===== src/rtl/fetch_pkg.sv =====
// Shared types and helpers for the LEGv8 instruction-fetch stage.
// Holds the fetch FSM states, the IF/ID bundle and address checks.
package fetch_pkg;

  typedef enum logic [1:0] {
    RUN    = 2'd0,
    HALTED = 2'd1,
    FAULT  = 2'd2
  } fetch_state_t;

  localparam int unsigned INSTR_BYTES = 4;
  localparam logic [31:0] HLT_ENC = 32'hD440_0000;

  typedef struct packed {
    logic [63:0] pc;
    logic [31:0] instr;
  } ifid_t;

  // Redirect target is unusable if misaligned or past the memory.
  function automatic logic addr_bad(
    input logic [63:0] a,
    input logic [63:0] lim
  );
    return (a[1:0] != 2'b00) || (a >= lim);
  endfunction

  // True when the word at pc is the last one in memory.
  // Widened by one bit so pc+4 can never wrap.
  function automatic logic seq_end(
    input logic [63:0] pc,
    input logic [63:0] lim
  );
    logic [64:0] nxt;
    nxt = {1'b0, pc} + 65'(INSTR_BYTES);
    return nxt >= {1'b0, lim};
  endfunction

endpackage


===== src/rtl/fetch_stage_if_id_reg.sv =====
// IF/ID pipeline register with valid/ready style control.
// Ports: load/clear/hold controls, load_data bundle in, data out, valid.
module if_id_reg
  import fetch_pkg::*;
(
  input  logic  clk,
  input  logic  rst_n,
  input  logic  load,
  input  logic  clear,
  input  logic  hold,
  input  ifid_t load_data,
  output ifid_t data,
  output logic  valid
);

  always_ff @(posedge clk or negedge rst_n) begin
    if (!rst_n) begin
      valid <= 1'b0;
      data  <= '0;
    end else begin
      unique case (1'b1)
        clear: begin
          valid <= 1'b0;
        end
        load: begin
          valid <= 1'b1;
          data  <= load_data;
        end
        default: begin
          // Consumed with nothing new behind it.
          if (valid && !hold) begin
            valid <= 1'b0;
          end
        end
      endcase
    end
  end

endmodule


===== src/rtl/fetch_stage.sv =====
// LEGv8 instruction fetch: PC, fetch FSM and the IF/ID register.
// Ports: imem_adr/imem_instr to memory, if_* to decode, redirect, halted, fault.
module fetch_stage
  import fetch_pkg::*;
#(
  parameter logic [63:0] RESET_PC   = 64'h0,
  parameter logic [63:0] IMEM_BYTES = 64'd64,
  parameter logic [31:0] HALT_INSTR = HLT_ENC
) (
  input  logic        clk,
  input  logic        rst_n,
  output logic [63:0] imem_adr,
  input  logic [31:0] imem_instr,
  output logic        if_valid,
  output logic [63:0] if_pc,
  output logic [31:0] if_instr,
  input  logic        id_ready,
  input  logic        redirect,
  input  logic [63:0] redirect_pc,
  output logic        halted,
  output logic        fault
);

  fetch_state_t state;
  logic [63:0]  pc;

  logic  run;
  logic  fire;
  logic  flush;
  logic  halt_now;
  logic  end_now;
  ifid_t ifid_new;
  ifid_t ifid_cur;

  assign run = (state == RUN);

  assign fire = run && !redirect &&
                (!if_valid || id_ready);

  // FAULT is terminal, so redirects are dropped there.
  assign flush = redirect && (state != FAULT);

  assign halt_now = (imem_instr == HALT_INSTR);
  assign end_now  = !halt_now &&
                    seq_end(pc, IMEM_BYTES);

  assign ifid_new.pc    = pc;
  assign ifid_new.instr = imem_instr;

  always_ff @(posedge clk or negedge rst_n) begin
    if (!rst_n) begin
      pc    <= RESET_PC;
      state <= RUN;
    end else if (flush) begin
      pc <= redirect_pc;
      if (addr_bad(redirect_pc, IMEM_BYTES)) begin
        state <= FAULT;
      end else begin
        state <= RUN;
      end
    end else if (fire) begin
      unique case (1'b1)
        halt_now: state <= HALTED;
        end_now:  state <= FAULT;
        default:  pc <= pc + 64'(INSTR_BYTES);
      endcase
    end
  end

  if_id_reg u_if_id (
    .clk       (clk),
    .rst_n     (rst_n),
    .load      (fire),
    .clear     (flush),
    .hold      (!id_ready),
    .load_data (ifid_new),
    .data      (ifid_cur),
    .valid     (if_valid)
  );

  assign imem_adr = pc;
  assign if_pc    = ifid_cur.pc;
  assign if_instr = ifid_cur.instr;
  assign halted   = (state == HALTED);
  assign fault    = (state == FAULT);

endmodule


===== config.mk =====
export PLATFORM = ihp-sg13g2
export DESIGN_NAME = fetch_stage
export DESIGN_NICKNAME = d
export VERILOG_FILES = /design/src/rtl/fetch_pkg.sv /design/src/rtl/fetch_stage_if_id_reg.sv /design/src/rtl/fetch_stage.sv
export SDC_FILE = /design/constraint.sdc
export NUM_CORES = 1
export LEC_CHECK = 0
export CORE_MARGIN = 35
export CORE_UTILIZATION = 40
export CTS_CLUSTER_DIAMETER = 150
export DETAILED_ROUTE_END_ITERATION = 8
export DONT_BUFFER_PORTS = 1
export SYNTH_ARGS = -nofsm -noshare
export SYNTH_HDL_FRONTEND = slang
export SYNTH_SLANG_ARGS = --single-unit

===== constraint.sdc =====
create_clock -name clk -period 2.1 [get_ports clk]
set_input_delay 0.21 -clock clk [delete_from_list [all_inputs] [get_ports clk]]
set_output_delay 0.21 -clock clk [all_outputs]
set_load 0.01 [all_outputs]

## After elaboration in Yosys (flattened, before gate mapping)

Cells that the tools add are included.
W data, S select, Z words.

- Bits in registers: 163
- Input bits: 100
- Output and inout port bits: 163
- Word-level logic and storage cells: 41

- $add $sub $neg: 2
- Order comparisons: 2
- Eq/ne operators: 5
- Multiplexer cells: 9
- Reductions and logical operators: 18

Operator list:

| operator | number |
|---|---|
| $mux W64 | 3 |
| $add A64 B3 Y65 const B | 1 |
| $ge A65 B7 Y1 const B | 1 |
| $add A64 B3 Y64 const B | 1 |
| $ge A64 B7 Y1 const B | 1 |
| $eq A32 B32 Y1 const B | 1 |
| $mux W2 | 3 |
| $reduce_bool A3 Y1 | 2 |
| $logic_and A1 B1 Y1 | 5 |
| $pmux W2 S2 | 1 |
| $reduce_and A2 Y1 | 2 |
| $reduce_bool A2 Y1 | 2 |
| $logic_not A1 Y1 | 3 |
| $eq A2 B1 Y1 const B | 1 |
| $eq A2 B2 Y1 const B | 1 |
| $logic_not A2 Y1 | 1 |
| $logic_or A1 B1 Y1 | 2 |
| $ne A2 B1 Y1 const B | 1 |
| $ne A2 B2 Y1 const B | 1 |
| $pmux W1 S2 | 1 |
| $reduce_or A2 Y1 | 1 |
| $mux W1 | 1 |

## Longest topological paths before layout

Gate-level depths: netlist of the first run.

- Depth in word-level cells: 7
- Gate-level depth with buffers: 12
- Gate-level depth less buffers: 8

## Modules after synthesis

A second synthesis of the first run with hierarchy kept.

- Cell total of the unflattened synthesis: 558
- Area total of the unflattened synthesis: 13,455.6 um^2

By module, submodules not included:

| module | instances | cells an instance | area an instance (um^2) | sequential area each (um^2) |
|---|---|---|---|---|
| if_id_reg | 1 | 206 | 6,896.5 | 4,751.9 |
| fetch_stage | 1 | 352 | 6,559.0 | 3,233.3 |

## Least setup slack after synthesis of the first run

No wires, ideal clock.

- Path type: reg-to-reg
- Start: register pc[21] (netlist: imem_adr[21])
- End: register pc[3] (netlist: imem_adr[3])
- Setup time: 118 ps
- Arrival: 1,689 ps
- Required time: 1,982 ps
- Path slack: 293 ps
- Cell stages (with the launch flop): 11
- Path buffers: 2
- Clock period less this slack: 1,807 ps
- Cells stage by stage: dfrbpq_1 nand4_1 or4_2 buf_1 nor4_1 xnor2_1 and4_1 nand4_1 buf_4 or4_1 and4_1

- Longest elaborated chain between the ends: 6

Ends and longest elaborated chain:

| element | line | source |
|---|---|---|
| start: declaration | fetch_stage.sv:25 | `logic [63:0] pc;` |
| start signal: assignment | fetch_stage.sv:55 | `pc <= redirect_pc;` |
| start signal: assignment | fetch_stage.sv:65 | `default: pc <= pc + 64'(INSTR_BYTES);` |
| $add A64 B3 Y65 | fetch_pkg.sv:34 | `nxt = {1'b0, pc} + 65'(INSTR_BYTES);` |
| $ge A65 B7 Y1 | fetch_pkg.sv:35 | `return nxt >= {1'b0, lim};` |
| $logic_and A1 B1 Y1 | fetch_stage.sv:44 | `assign end_now = !halt_now &&` |
| $reduce_or A2 Y1 (no source line) | n/a |  |
| $ne A2 B1 Y1 (no source line) | n/a |  |
| $reduce_and A2 Y1 (no source line) | n/a |  |

No other way between the ends.
A chain may end at the register's enable or synchronous reset.

## Worst setup path in the final report of the first run

- Start: register pc[38] (netlist: imem_adr[38])
- End: register pc[5] (netlist: imem_adr[5])

The elaborated chain is that of the path after synthesis.

==> impl_metrics.toml, run 1 <==
[run_status]
result_of_the_run = "complete, but fails checks"
failed_checks = "negative hold slack, max-fanout violations"

[sta]
max-slew-margin-rel = 0.7771
hold_slack_ns = -0.03857
transition_at_the_pin_with_the_smallest_max_transition_slack_ns = 0.5590
final-max-slew-violation-count = 0
hold_viol = 35
final_period_minus_worst_setup_slack_ns = 2.004
post-route-period-util = 0.9544
finalSetupViolations = 0
clock.fmax_mhz = 499.0
clock-skew-final_ns = 0.006452
final.setup.worst_slack_ns = 0.09586
totalNegativeSetupSlack_ns = 0
drv_fanout = 1

[finish]
regArea_um2 = 7985
syn_to_final_growth_pct = 26.34
filler_cell_count = 1685
layout-drive-gt1-share = 0.08957
multi_input_area_um2 = 5189
fin_nets = 914
n_antenna_cell = 0

[power]
switching_share = 0.1841
total_switching_power_mw = 1.625
share_seq_of_total_power = 0.548
power.share.combinational = 0.078
static-leakage-power_nw = 1166
power_per_cell_area_nw_per_um2 = 511.5
peakVddDrop_uv = 15910
p_clk_frac = 0.373
internal_power_mw = 7.197

[clocking]
cts_root_buffer = "sg13g2_buf_8"
worst_skew_pair.late_latency_ns = 0.37
clockBufferDepth = 3
htreeDepth = 5
number_of_buffers_inserted_during_clock_tree_synthesis = 49
clk_pin_slew_ns = 0.03
cts_tree = "done"
cts.sink_count = 163

[synthesis]
synth_area_per_cell_um2 = 22.75
ys_seq_area_frac = 0.5849
ys_ff_latch = 163
synthesis.nets = 700
post_synth_top_flop = "sg13g2_dfrbpq_1"
synth.cell_area_um2 = 13650
syn-instance-count = 600
ys_types = 32
count_of_warnings_emitted_by_yosys = 1

[critical_path]
startpoint_type = "flip-flop"
path_class = "reg2reg"
cp_data_arrival_time_ns = 2.22
worstPathMaxFanout = 8
timing.critical_path.required_ns = 2.31
rrSetupSlack_ns = 0.1
worstSetupEndpointType = "flip-flop"

[detailed_routing]
post-route-drc-count = 0
route.vias.total = 5914
firstDrtPassIters = 4
drt_first_iter_violations = 470
routedWlPerCell_um = 49.95
antenna_left = 0
route.final.wire_length_um = 40710
vias_per_cell = 7.256

[worst_hold_path]
worst_hold_path_type = "in2async"

[place]
hpwlAfterDp_um = 30970
dp_slack_ns = -0.06973
final_weighted_congestion_in_routability_driven_placement = 0.5964
placement.io_buffers = 0

[floorplanning]
core_region_area_um2 = 33440
die_area_um2 = 64890
floorplan.die.width_um = 254.7
die_y_um = 254.7
tapcell.inserted = 0
floorplan.initialDensity = 0.4082
number_of_placement_rows = 48
ios = 263

[grt]
grt_antenna_before_repair = 0
global_router_s_overall_resource_usage = 0.08079
wire_length_of_the_first_global_routing_pass_um = 56840
grt_pass1_vias = 6132
grt-ovfl-total = 0
grt_max_degree = 164

[run]
cap_viol_max_count = 0
critical path, stage by stage, from the launching register on:
cell             delay (ns)
sg13g2_dfrbpq_1        0.31
sg13g2_nand4_1         0.20
sg13g2_buf_1           0.12
sg13g2_nor4_1          0.15
sg13g2_and4_1          0.24
sg13g2_nand4_1         0.11
sg13g2_a22oi_1         0.14
sg13g2_nand4_1         0.14
sg13g2_buf_2           0.12
sg13g2_or2_1           0.13
sg13g2_a221oi_1        0.17
registers in the layout, indices dropped and copies added, names as in the netlist:
name	cells
u_if_id.data	96
imem_adr	64
state	2
u_if_id.valid	1
cell usage after synthesis, types with 2 or more instances:
cell	count	area, um2
sg13g2_a221oi_1	5	72.58
sg13g2_a22oi_1	4	43.39
sg13g2_and2_1	6	54.43
sg13g2_and3_1	4	50.80
sg13g2_and4_1	8	116.1
sg13g2_buf_1	32	232.2
sg13g2_buf_2	14	127.0
sg13g2_buf_4	3	43.55
sg13g2_dfrbpq_1	163	7985
sg13g2_inv_1	12	65.32
sg13g2_mux2_1	157	2849
sg13g2_nand2_1	20	145.2
sg13g2_nand2b_1	2	18.14
sg13g2_nand3_1	9	81.65
sg13g2_nand3b_1	2	25.40
sg13g2_nand4_1	43	468.1
sg13g2_nor2_1	17	123.4
sg13g2_nor2b_1	5	45.36
sg13g2_nor3_1	11	99.79
sg13g2_nor4_1	38	413.7
sg13g2_nor4_2	3	65.32
sg13g2_o21ai_1	8	72.58
sg13g2_or2_1	7	63.50
sg13g2_or3_1	4	50.80
sg13g2_or4_1	3	43.55
sg13g2_xnor2_1	13	188.7
sg13g2_xor2_1	2	29.03
worst paths after layout:
path	start	end	cells after the start
worst max-delay path	imem_adr[38]	imem_adr[5]	10
worst min-delay path	rst_n	u_if_id.data[79]	0
worst max register to register	imem_adr[38]	imem_adr[5]	10
worst min register to register	state[0]	state[0]	2
max in group asynchronous	rst_n	u_if_id.data[37]	0
min in group clk	redirect_pc[3]	imem_adr[3]	2
power by group through the flow:
| stage | sequential (mW) | combinational, mW | clock [mW] |
|---|---|---|---|
| 6_report | 4.84 | 0.692 | 3.29 |
| 3_5_place_dp | 4.88 | 0.563 | 0 |
| 3_3_place_gp | 4.87 | 0.556 | 0 |
| 2_1_floorplan | 4.81 | 0.342 | 0 |
| 4_1_cts | 4.85 | 0.688 | 3.33 |
| 5_1_grt | 4.88 | 0.754 | 3.48 |
kinds of logic after synthesis:
| kind of cell | Yosys count | share of synthesized area |
|---|---|---|
| mux | 157 | 0.2087 |
| flops | 163 | 0.5849 |
| simple gates | 184 | 0.1390 |
| compound gates | 19 | 0.01541 |
| buf+inv | 62 | 0.03602 |
| xor+xnor | 15 | 0.01595 |
layout by cell type (no fill, tap or decap), types with 8 or more instances in the layout:
cell / netlist / final
sg13g2_buf_16: 0 / 16
sg13g2_buf_8: 1 / 34
sg13g2_mux2_1: 157 / 157
sg13g2_buf_2: 14 / 13
sg13g2_nand3_1: 9 / 9
sg13g2_inv_1: 12 / 15
sg13g2_dlygate4sd3_1: 0 / 97
sg13g2_o21ai_1: 8 / 8
sg13g2_nand4_1: 43 / 43
sg13g2_nand2_1: 20 / 20
sg13g2_nor4_1: 38 / 37
sg13g2_and4_1: 8 / 8
sg13g2_buf_1: 32 / 99
sg13g2_nor3_1: 11 / 11
sg13g2_xnor2_1: 13 / 13
sg13g2_dfrbpq_1: 163 / 163
sg13g2_nor2_1: 17 / 16
metrics by stage:
step	total power [mW]	hold slack, ns	area (um2)	utilization	instances
4_1_cts	8.861	0.01094	17080	0.5107	796
6_report	8.823	-0.03857	17250	0.5157	815
2_1_floorplan	5.155	0.2914	13650	-	600
3_5_place_dp	5.440	0.2992	13930	0.4165	642
3_3_place_gp	5.423	0.3007	13930	0.4165	642
5_1_grt	9.112	0.006581	17250	0.5157	815
layer usage:
layer / global-route usage / routed length (um) / vias to the layer above
Metal3: 0.1388 / 19460 / 183
Metal4: 0.002291 / 1409 / 2
Metal1: - / - / 2780
Metal2: 0.1866 / 19840 / 2949
Metal5: 0 / 1 / -
cell type report:
class                   count  share of cell area
flip-flops and latches    163              0.4630
clock inverters             3           0.0009468
clock buffers              49             0.08721
repair buffers            213              0.1442
inverters                  12            0.003787
multi-input cells         375              0.3009
timing repair:
action / 4_1_cts / 5_1_grt
pin swaps: 2 / 13
cloned: 0 / 0
endpoints found under the hold margin: 97 / 0
setup endpoints to repair: 4 / 5
setup buffers: 5 / 19
resized for setup: 0 / 4
hold buffers: 97 / 0
Note: power is estimated with default switching activity, not from simulation.
==> inputs of run 2 (changes only) <==
==> constraint.sdc (replaced) <==
create_clock -name clk -period 2.1 [get_ports clk]
set_input_delay 0 -clock clk [delete_from_list [all_inputs] [get_ports clk]]
set_output_delay 0 -clock clk [all_outputs]
set_load 0.01 [all_outputs]
==> run 2 against run 1 <==
Compared with the run above: critical path depth rose by 2; first-iteration DRC count fell by 18%; highest routed layer unchanged; critical endpoint is now imem_adr[3]; design area rose by 0.54%; largest power group unchanged; fmax fell by 0.39%; the flow finishes with violations (max-fanout violations).
==> impl_metrics.toml, run 2 (same netlist as run 1, synthesis figures left out) <==
[grt]
grt_max_degree = 164
global_router_s_overall_resource_usage = 0.07856
wire_length_of_the_first_global_routing_pass_um = 55480
grt_antenna_before_repair = 0
grt-ovfl-total = 0
grt_pass1_vias = 6038

[critical_path]
startpoint_type = "flip-flop"
timing.critical_path.slowest_cell_delay_ns = 0.33
worstPathMaxFanout = 8
cp.buffers_inverters = 4
worst_path_dominant_cell_family = "simple AND/OR/NAND/NOR gates"
crit_path_top_delay_cell = "sg13g2_a221oi_1"
worst_path_cell_chain = "nand4_1 -> nor3_2 -> buf_2 -> buf_1 -> nand4_1 -> a221oi_1 -> nor3_1 -> nand4_1 -> buf_4 -> buf_1 -> or3_1 -> and4_1"
crit_cells = 12
path_class = "reg2reg"
cp_data_arrival_time_ns = 2.26
timing.critical_path.required_ns = 2.35
worst-r2r-cell-count = 12
critical_path.most_common_cell = "sg13g2_nand4_1"
worstSetupEndpointType = "flip-flop"

[finish]
fin_nets = 914
filler_cell_count = 1709
largest_reg_flops = 96
multi_input_area_um2 = 5189
regArea_um2 = 7985
max_flop_register = "u_if_id.data"
n_antenna_cell = 0
most-common-layout-cells = "sg13g2_dfrbpq_1 (163), sg13g2_mux2_1 (157), sg13g2_dlygate4sd3_1 (101)"
layout.cells.most_common = "sg13g2_dfrbpq_1"
syn_to_final_growth_pct = 27.02
layout-drive-gt1-share = 0.08834
finalInstanceArea_um2 = 17340
final_core_utilization = 0.5185

[place]
placement.io_buffers = 0
dp_slack_ns = -0.04839
dpl-instance-area_um2 = 13920
final_weighted_congestion_in_routability_driven_placement = 0.6041
hpwlAfterDp_um = 30900

[run_status]
result_of_the_run = "complete, but fails checks"
failed_checks = "max-fanout violations"

[detailed_routing]
firstDrtPassIters = 4
routed-wl-metal3_um = 18530
antenna_left = 0
vias_per_cell = 7.269
dr_wl_metal4_um = 1280
drt_first_iter_violations = 384
post-route-drc-count = 0
route.vias.total = 5924
routedWlPerCell_um = 49.34
route.final.wire_length_um = 40210
route.layer.metal2.wl_um = 20380

[sta]
post-route-period-util = 0.9581
transition_at_the_pin_with_the_smallest_max_transition_slack_ns = 0.5933
clock.fmax_mhz = 497.0
clock-skew-final_ns = 0.007171
max-slew-margin-rel = 0.7634
final-max-slew-violation-count = 0
drv_fanout = 4
final_period_minus_worst_setup_slack_ns = 2.012
hold_viol = 0
finalSetupViolations = 0
final.setup.worst_slack_ns = 0.08795
totalNegativeSetupSlack_ns = 0
grt_setup_unrepaired = "true"

[clocking]
clockBufferDepth = 3
worst_skew_pair.late_latency_ns = 0.37
cts_tree = "done"
cts_root_buffer = "sg13g2_buf_8"
clk_pin_slew_ns = 0.03
cts.sink_count = 163
htreeDepth = 5
number_of_buffers_inserted_during_clock_tree_synthesis = 49

[power]
p_clk_frac = 0.371
static-leakage-power_nw = 1156
total_power_consumption_mw = 8.887
power_per_cell_area_nw_per_um2 = 512.5
total_switching_power_mw = 1.680
switching_share = 0.1890
internal_power_mw = 7.206
power.share.combinational = 0.085
peakVddDrop_uv = 7997
share_seq_of_total_power = 0.544

[floorplanning]
die_y_um = 254.7
floorplan.die.width_um = 254.7
die_area_um2 = 64890
number_of_placement_rows = 48
ios = 263
tapcell.inserted = 0
core_region_area_um2 = 33440
floorplan.initialDensity = 0.4082

[run]
cap_viol_max_count = 0

[worst_hold_path]
worst_hold_path_type = "in2reg"
holdPathStages = 5
==> run 2: changes by cell type in the layout (fill, tap and decap cells not counted) <==
cell and change:
sg13g2_buf_1 -3, sg13g2_buf_8 -1, sg13g2_buf_2 -2, sg13g2_dlygate4sd3_1 +4, sg13g2_nand2_2 +1, sg13g2_nand2_1 -1
sg13g2_nor2_1 +1, sg13g2_buf_16 +2, sg13g2_nor2_2 -1
==> run 2: final cells by class <==
type	instances	share of cell area
Clock buffer	49	0.08674
Clock inverter	3	0.0009417
Inverter	12	0.003767
Multi-Input combinational cell	375	0.2993
Sequential cell	163	0.4605
Timing Repair Buffer	213	0.1488
==> run 2: per-layer routing <==
metal | vias to the layer above | track usage | share of wire
Metal1 | 2774 | - | -
Metal3 | 232 | 0.1305 | 0.46
Metal2 | 2913 | 0.1886 | 0.51
Metal5 | - | 0 | 0.00055
Metal4 | 5 | 0.0007856 | 0.032
==> run 2: power groups by stage <==
stage / combinational, mW / sequential [mW] / clock (mW)
floorplan: 0.342 / 4.81 / 0
global placement: 0.556 / 4.87 / 0
detailed placement: 0.565 / 4.88 / 0
CTS: 0.705 / 4.85 / 3.32
global route: 0.822 / 4.87 / 3.47
finish: 0.754 / 4.84 / 3.30
==> run 2: worst paths after layout <==
kind                                   from               end  slack (ns)
max                             imem_adr[5]       imem_adr[3]        0.09
min                          imem_instr[31]          state[1]       0.007
max reg2reg                     imem_adr[5]       imem_adr[3]        0.09
min reg2reg                u_if_id.data[52]  u_if_id.data[52]        0.35
max in group asynchronous             rst_n  u_if_id.data[83]        1.42
min in group asynchronous             rst_n       imem_adr[7]        0.32
==> run 2: through the flow <==
stage / hold WS [ns] / std cells
after CTS: -0.1849 / 797
after floorplan: 0.08135 / 600
after global routing: 0.01557 / 815
final: 0.006892 / 815
after global placement: 0.09071 / 643
after detailed placement: 0.08888 / 643
==> run 2: repair_timing <==
item                                    4_1_cts  5_1_grt
gates resized for setup                       0        3
endpoints found under the setup margin        4        5
endpoints found under the hold margin       202       22
setup buffers                                 3       14
hold buffers                                 99        4
pin swaps                                     1        9
==> run 2: tightest hold or removal path, stage by stage <==
cell and delay (ns):
sg13g2_nand2_1 0.03, sg13g2_nor3_1 0.05, sg13g2_nand4_1 0.04, sg13g2_nor3_1 0.07, sg13g2_a221oi_1 0.12
==> inputs of run 3 (changes only) <==
Settings changed: CORE_ASPECT_RATIO set to 0.6.
Clock period 2.1 ns to 2.61 ns, I/O delays scaled along.
==> run 3 against run 2 <==
Compared with the run above: the run still ends with max-fanout violations unresolved; clock power shrank 19%; sequential share of layout area up 1.3 points; critical path depth shrank 2; worst setup slack improved by 0.17 ns; combinational power decreased by 41%; clock skew is 0.0041 ns higher; die area is 1.3% higher; final cell count fell by 7.6%; fmax is 14% lower; via count shrank 4.2%.
==> impl_metrics.toml, run 3 (same netlist as run 1, synthesis figures left out) <==
[sta]
transition_at_the_pin_with_the_smallest_max_transition_slack_ns = 0.7222
max-slew-margin-rel = 0.7120
hold_viol = 0
final_period_minus_worst_setup_slack_ns = 2.350
clock.fmax_mhz = 425.6
post-route-period-util = 0.9002
clock-skew-final_ns = 0.01126
grt_setup_unrepaired = "false"
finalSetupViolations = 0
drv_fanout = 3
final-max-slew-violation-count = 0
totalNegativeSetupSlack_ns = 0

[place]
hpwlAfterDp_um = 30790
final_weighted_congestion_in_routability_driven_placement = 0.6157
placement.io_buffers = 0

[critical_path]
rrSetupSlack_ns = 0.26
worstPathMaxFanout = 8
critical_path.reg2reg.startpoint = "imem_adr[28]"
timing.critical_path.required_ns = 2.87
startpoint_type = "flip-flop"
worst_path_cell_chain = "nand4_1 -> nor3_2 -> buf_1 -> nand4_1 -> xnor2_1 -> nor4_2 -> nand4_1 -> buf_1 -> or4_1 -> and4_1"
crit_path_top_delay_cell = "sg13g2_nand4_1"
worst-r2r-cell-count = 10
rr_endpoint = "imem_adr[3]"
timing.critical_path.slowest_cell_delay_ns = 0.32
cp_data_arrival_time_ns = 2.61
path_class = "reg2reg"
critical_path.most_common_cell = "sg13g2_nand4_1"
worstSetupEndpointType = "flip-flop"

[grt]
grt-ovfl-total = 0
grt_max_degree = 164
grt_antenna_before_repair = 0
wire_length_of_the_first_global_routing_pass_um = 55250
grt_pass1_vias = 5894
global_router_s_overall_resource_usage = 0.07747

[clocking]
htreeDepth = 5
worst_skew_pair.late_latency_ns = 0.37
number_of_buffers_inserted_during_clock_tree_synthesis = 49
clockBufferDepth = 3
cts.sink_count = 163
clk_pin_slew_ns = 0.03
cts_root_buffer = "sg13g2_buf_8"
cts_tree = "done"
postcts_resize_cnt = 0

[floorplanning]
die_area_um2 = 65740
floorplan.die.width_um = 308.5
tapcell.inserted = 0
number_of_placement_rows = 37
core_region_area_um2 = 33300
die_y_um = 213.1
ios = 263
floorplan.initialDensity = 0.4100

[power]
static-leakage-power_nw = 1174
peakVddDrop_uv = 3982
power_per_cell_area_nw_per_um2 = 421.7

[worst_hold_path]
holdPathStages = 4
worst_hold_path_type = "in2reg"
hold-path-endpoint = "state[1]"
worst_hold_startpoint = "imem_instr[24]"

[finish]
layout-drive-gt1-share = 0.08898
max_flop_register = "u_if_id.data"
fin_nets = 852
final_core_utilization = 0.5068
n_antenna_cell = 0
largest_reg_flops = 96
filler_cell_count = 1717
most-common-layout-cells = "sg13g2_dfrbpq_1 (163), sg13g2_mux2_1 (157), sg13g2_dlygate4sd3_1 (102)"
syn_to_final_growth_pct = 23.60
layout.cells.most_common = "sg13g2_dfrbpq_1"

[run_status]
failed_checks = "max-fanout violations"
result_of_the_run = "complete, but fails checks"

[detailed_routing]
post-route-drc-count = 0
route.final.wire_length_um = 40370
drt_first_iter_violations = 410
vias_per_cell = 7.535
firstDrtPassIters = 4
routedWlPerCell_um = 53.61
antenna_left = 0
route.vias.total = 5674

[run]
cap_viol_max_count = 0
==> run 3: cell types whose count changed in the layout (fill, tap and decap cells not counted), sizes merged <==
cell         before  now
buf             161   98
dlygate4sd3     101  102
==> run 3: report_power, final <==
group          internal, mW  switching (mW)
clock network          1.82           0.835
registers              3.69           0.323
logic                 0.260           0.184
total                  5.77            1.34
==> run 3: timing repair <==
action / in CTS / in global routing
setup buffers: 0 / 5
endpoints found under the setup margin: 0 / 5
hold endpoints to repair: 247 / 132
hold buffers: 100 / 4
==> run 3: metal layers <==
layer | GRT usage | up-vias | wire length (um)
Metal1 | - | 2649 | -
Metal2 | 0.1767 | 2843 | 20300
Metal3 | 0.1349 | 174 | 19120
Metal4 | 0.0009690 | 8 | 754
Metal5 | 0.001148 | - | 197
==> run 3: stage by stage <==
step                instance area, um2  hold slack (ns)  instances  power (mW)  setup slack (ns)
global route                     16870          0.01954        753       7.333           0.08839
global placement                 13550          0.09279        592       4.315            0.2993
floorplan                        13650          0.08135        600       4.147            0.8030
finish                           16870         0.003561        753       7.115            0.2604
CTS                              16700          -0.1771        744       7.098            0.1329
detailed placement               13550           0.1033        592       4.330            0.1330
==> run 3: layout make-up <==
| type | count | area (um2) | area share |
|---|---|---|---|
| Clock buffer | 49 | 1504 | 0.08914 |
| Clock inverter | 3 | 16.33 | 0.0009677 |
| Multi-Input combinational cell | 375 | 5175 | 0.3067 |
| Inverter | 12 | 65.32 | 0.003871 |
| Sequential cell | 163 | 7985 | 0.4732 |
| Timing Repair Buffer | 151 | 2128 | 0.1261 |
==> run 3: worst max path at each step <==
stage / start / endpoint / slack [ns]
after global placement: imem_adr[21] / imem_adr[3] / 0.30
after detailed placement: imem_adr[21] / imem_adr[3] / 0.13
final: imem_adr[28] / imem_adr[3] / 0.26
after floorplan: imem_adr[21] / imem_adr[3] / 0.80
after CTS: imem_adr[21] / imem_adr[3] / 0.13
after global routing: imem_adr[27] / imem_adr[5] / 0.09
==> run 3: worst max-delay path, delay by kind of cell, from the launching register on <==
family,cells,cell delay [ns]
AND/OR/NAND/NOR,7,1.41
buffers and inverters,2,0.42
flip-flops,1,0.27
XOR/XNOR,1,0.13
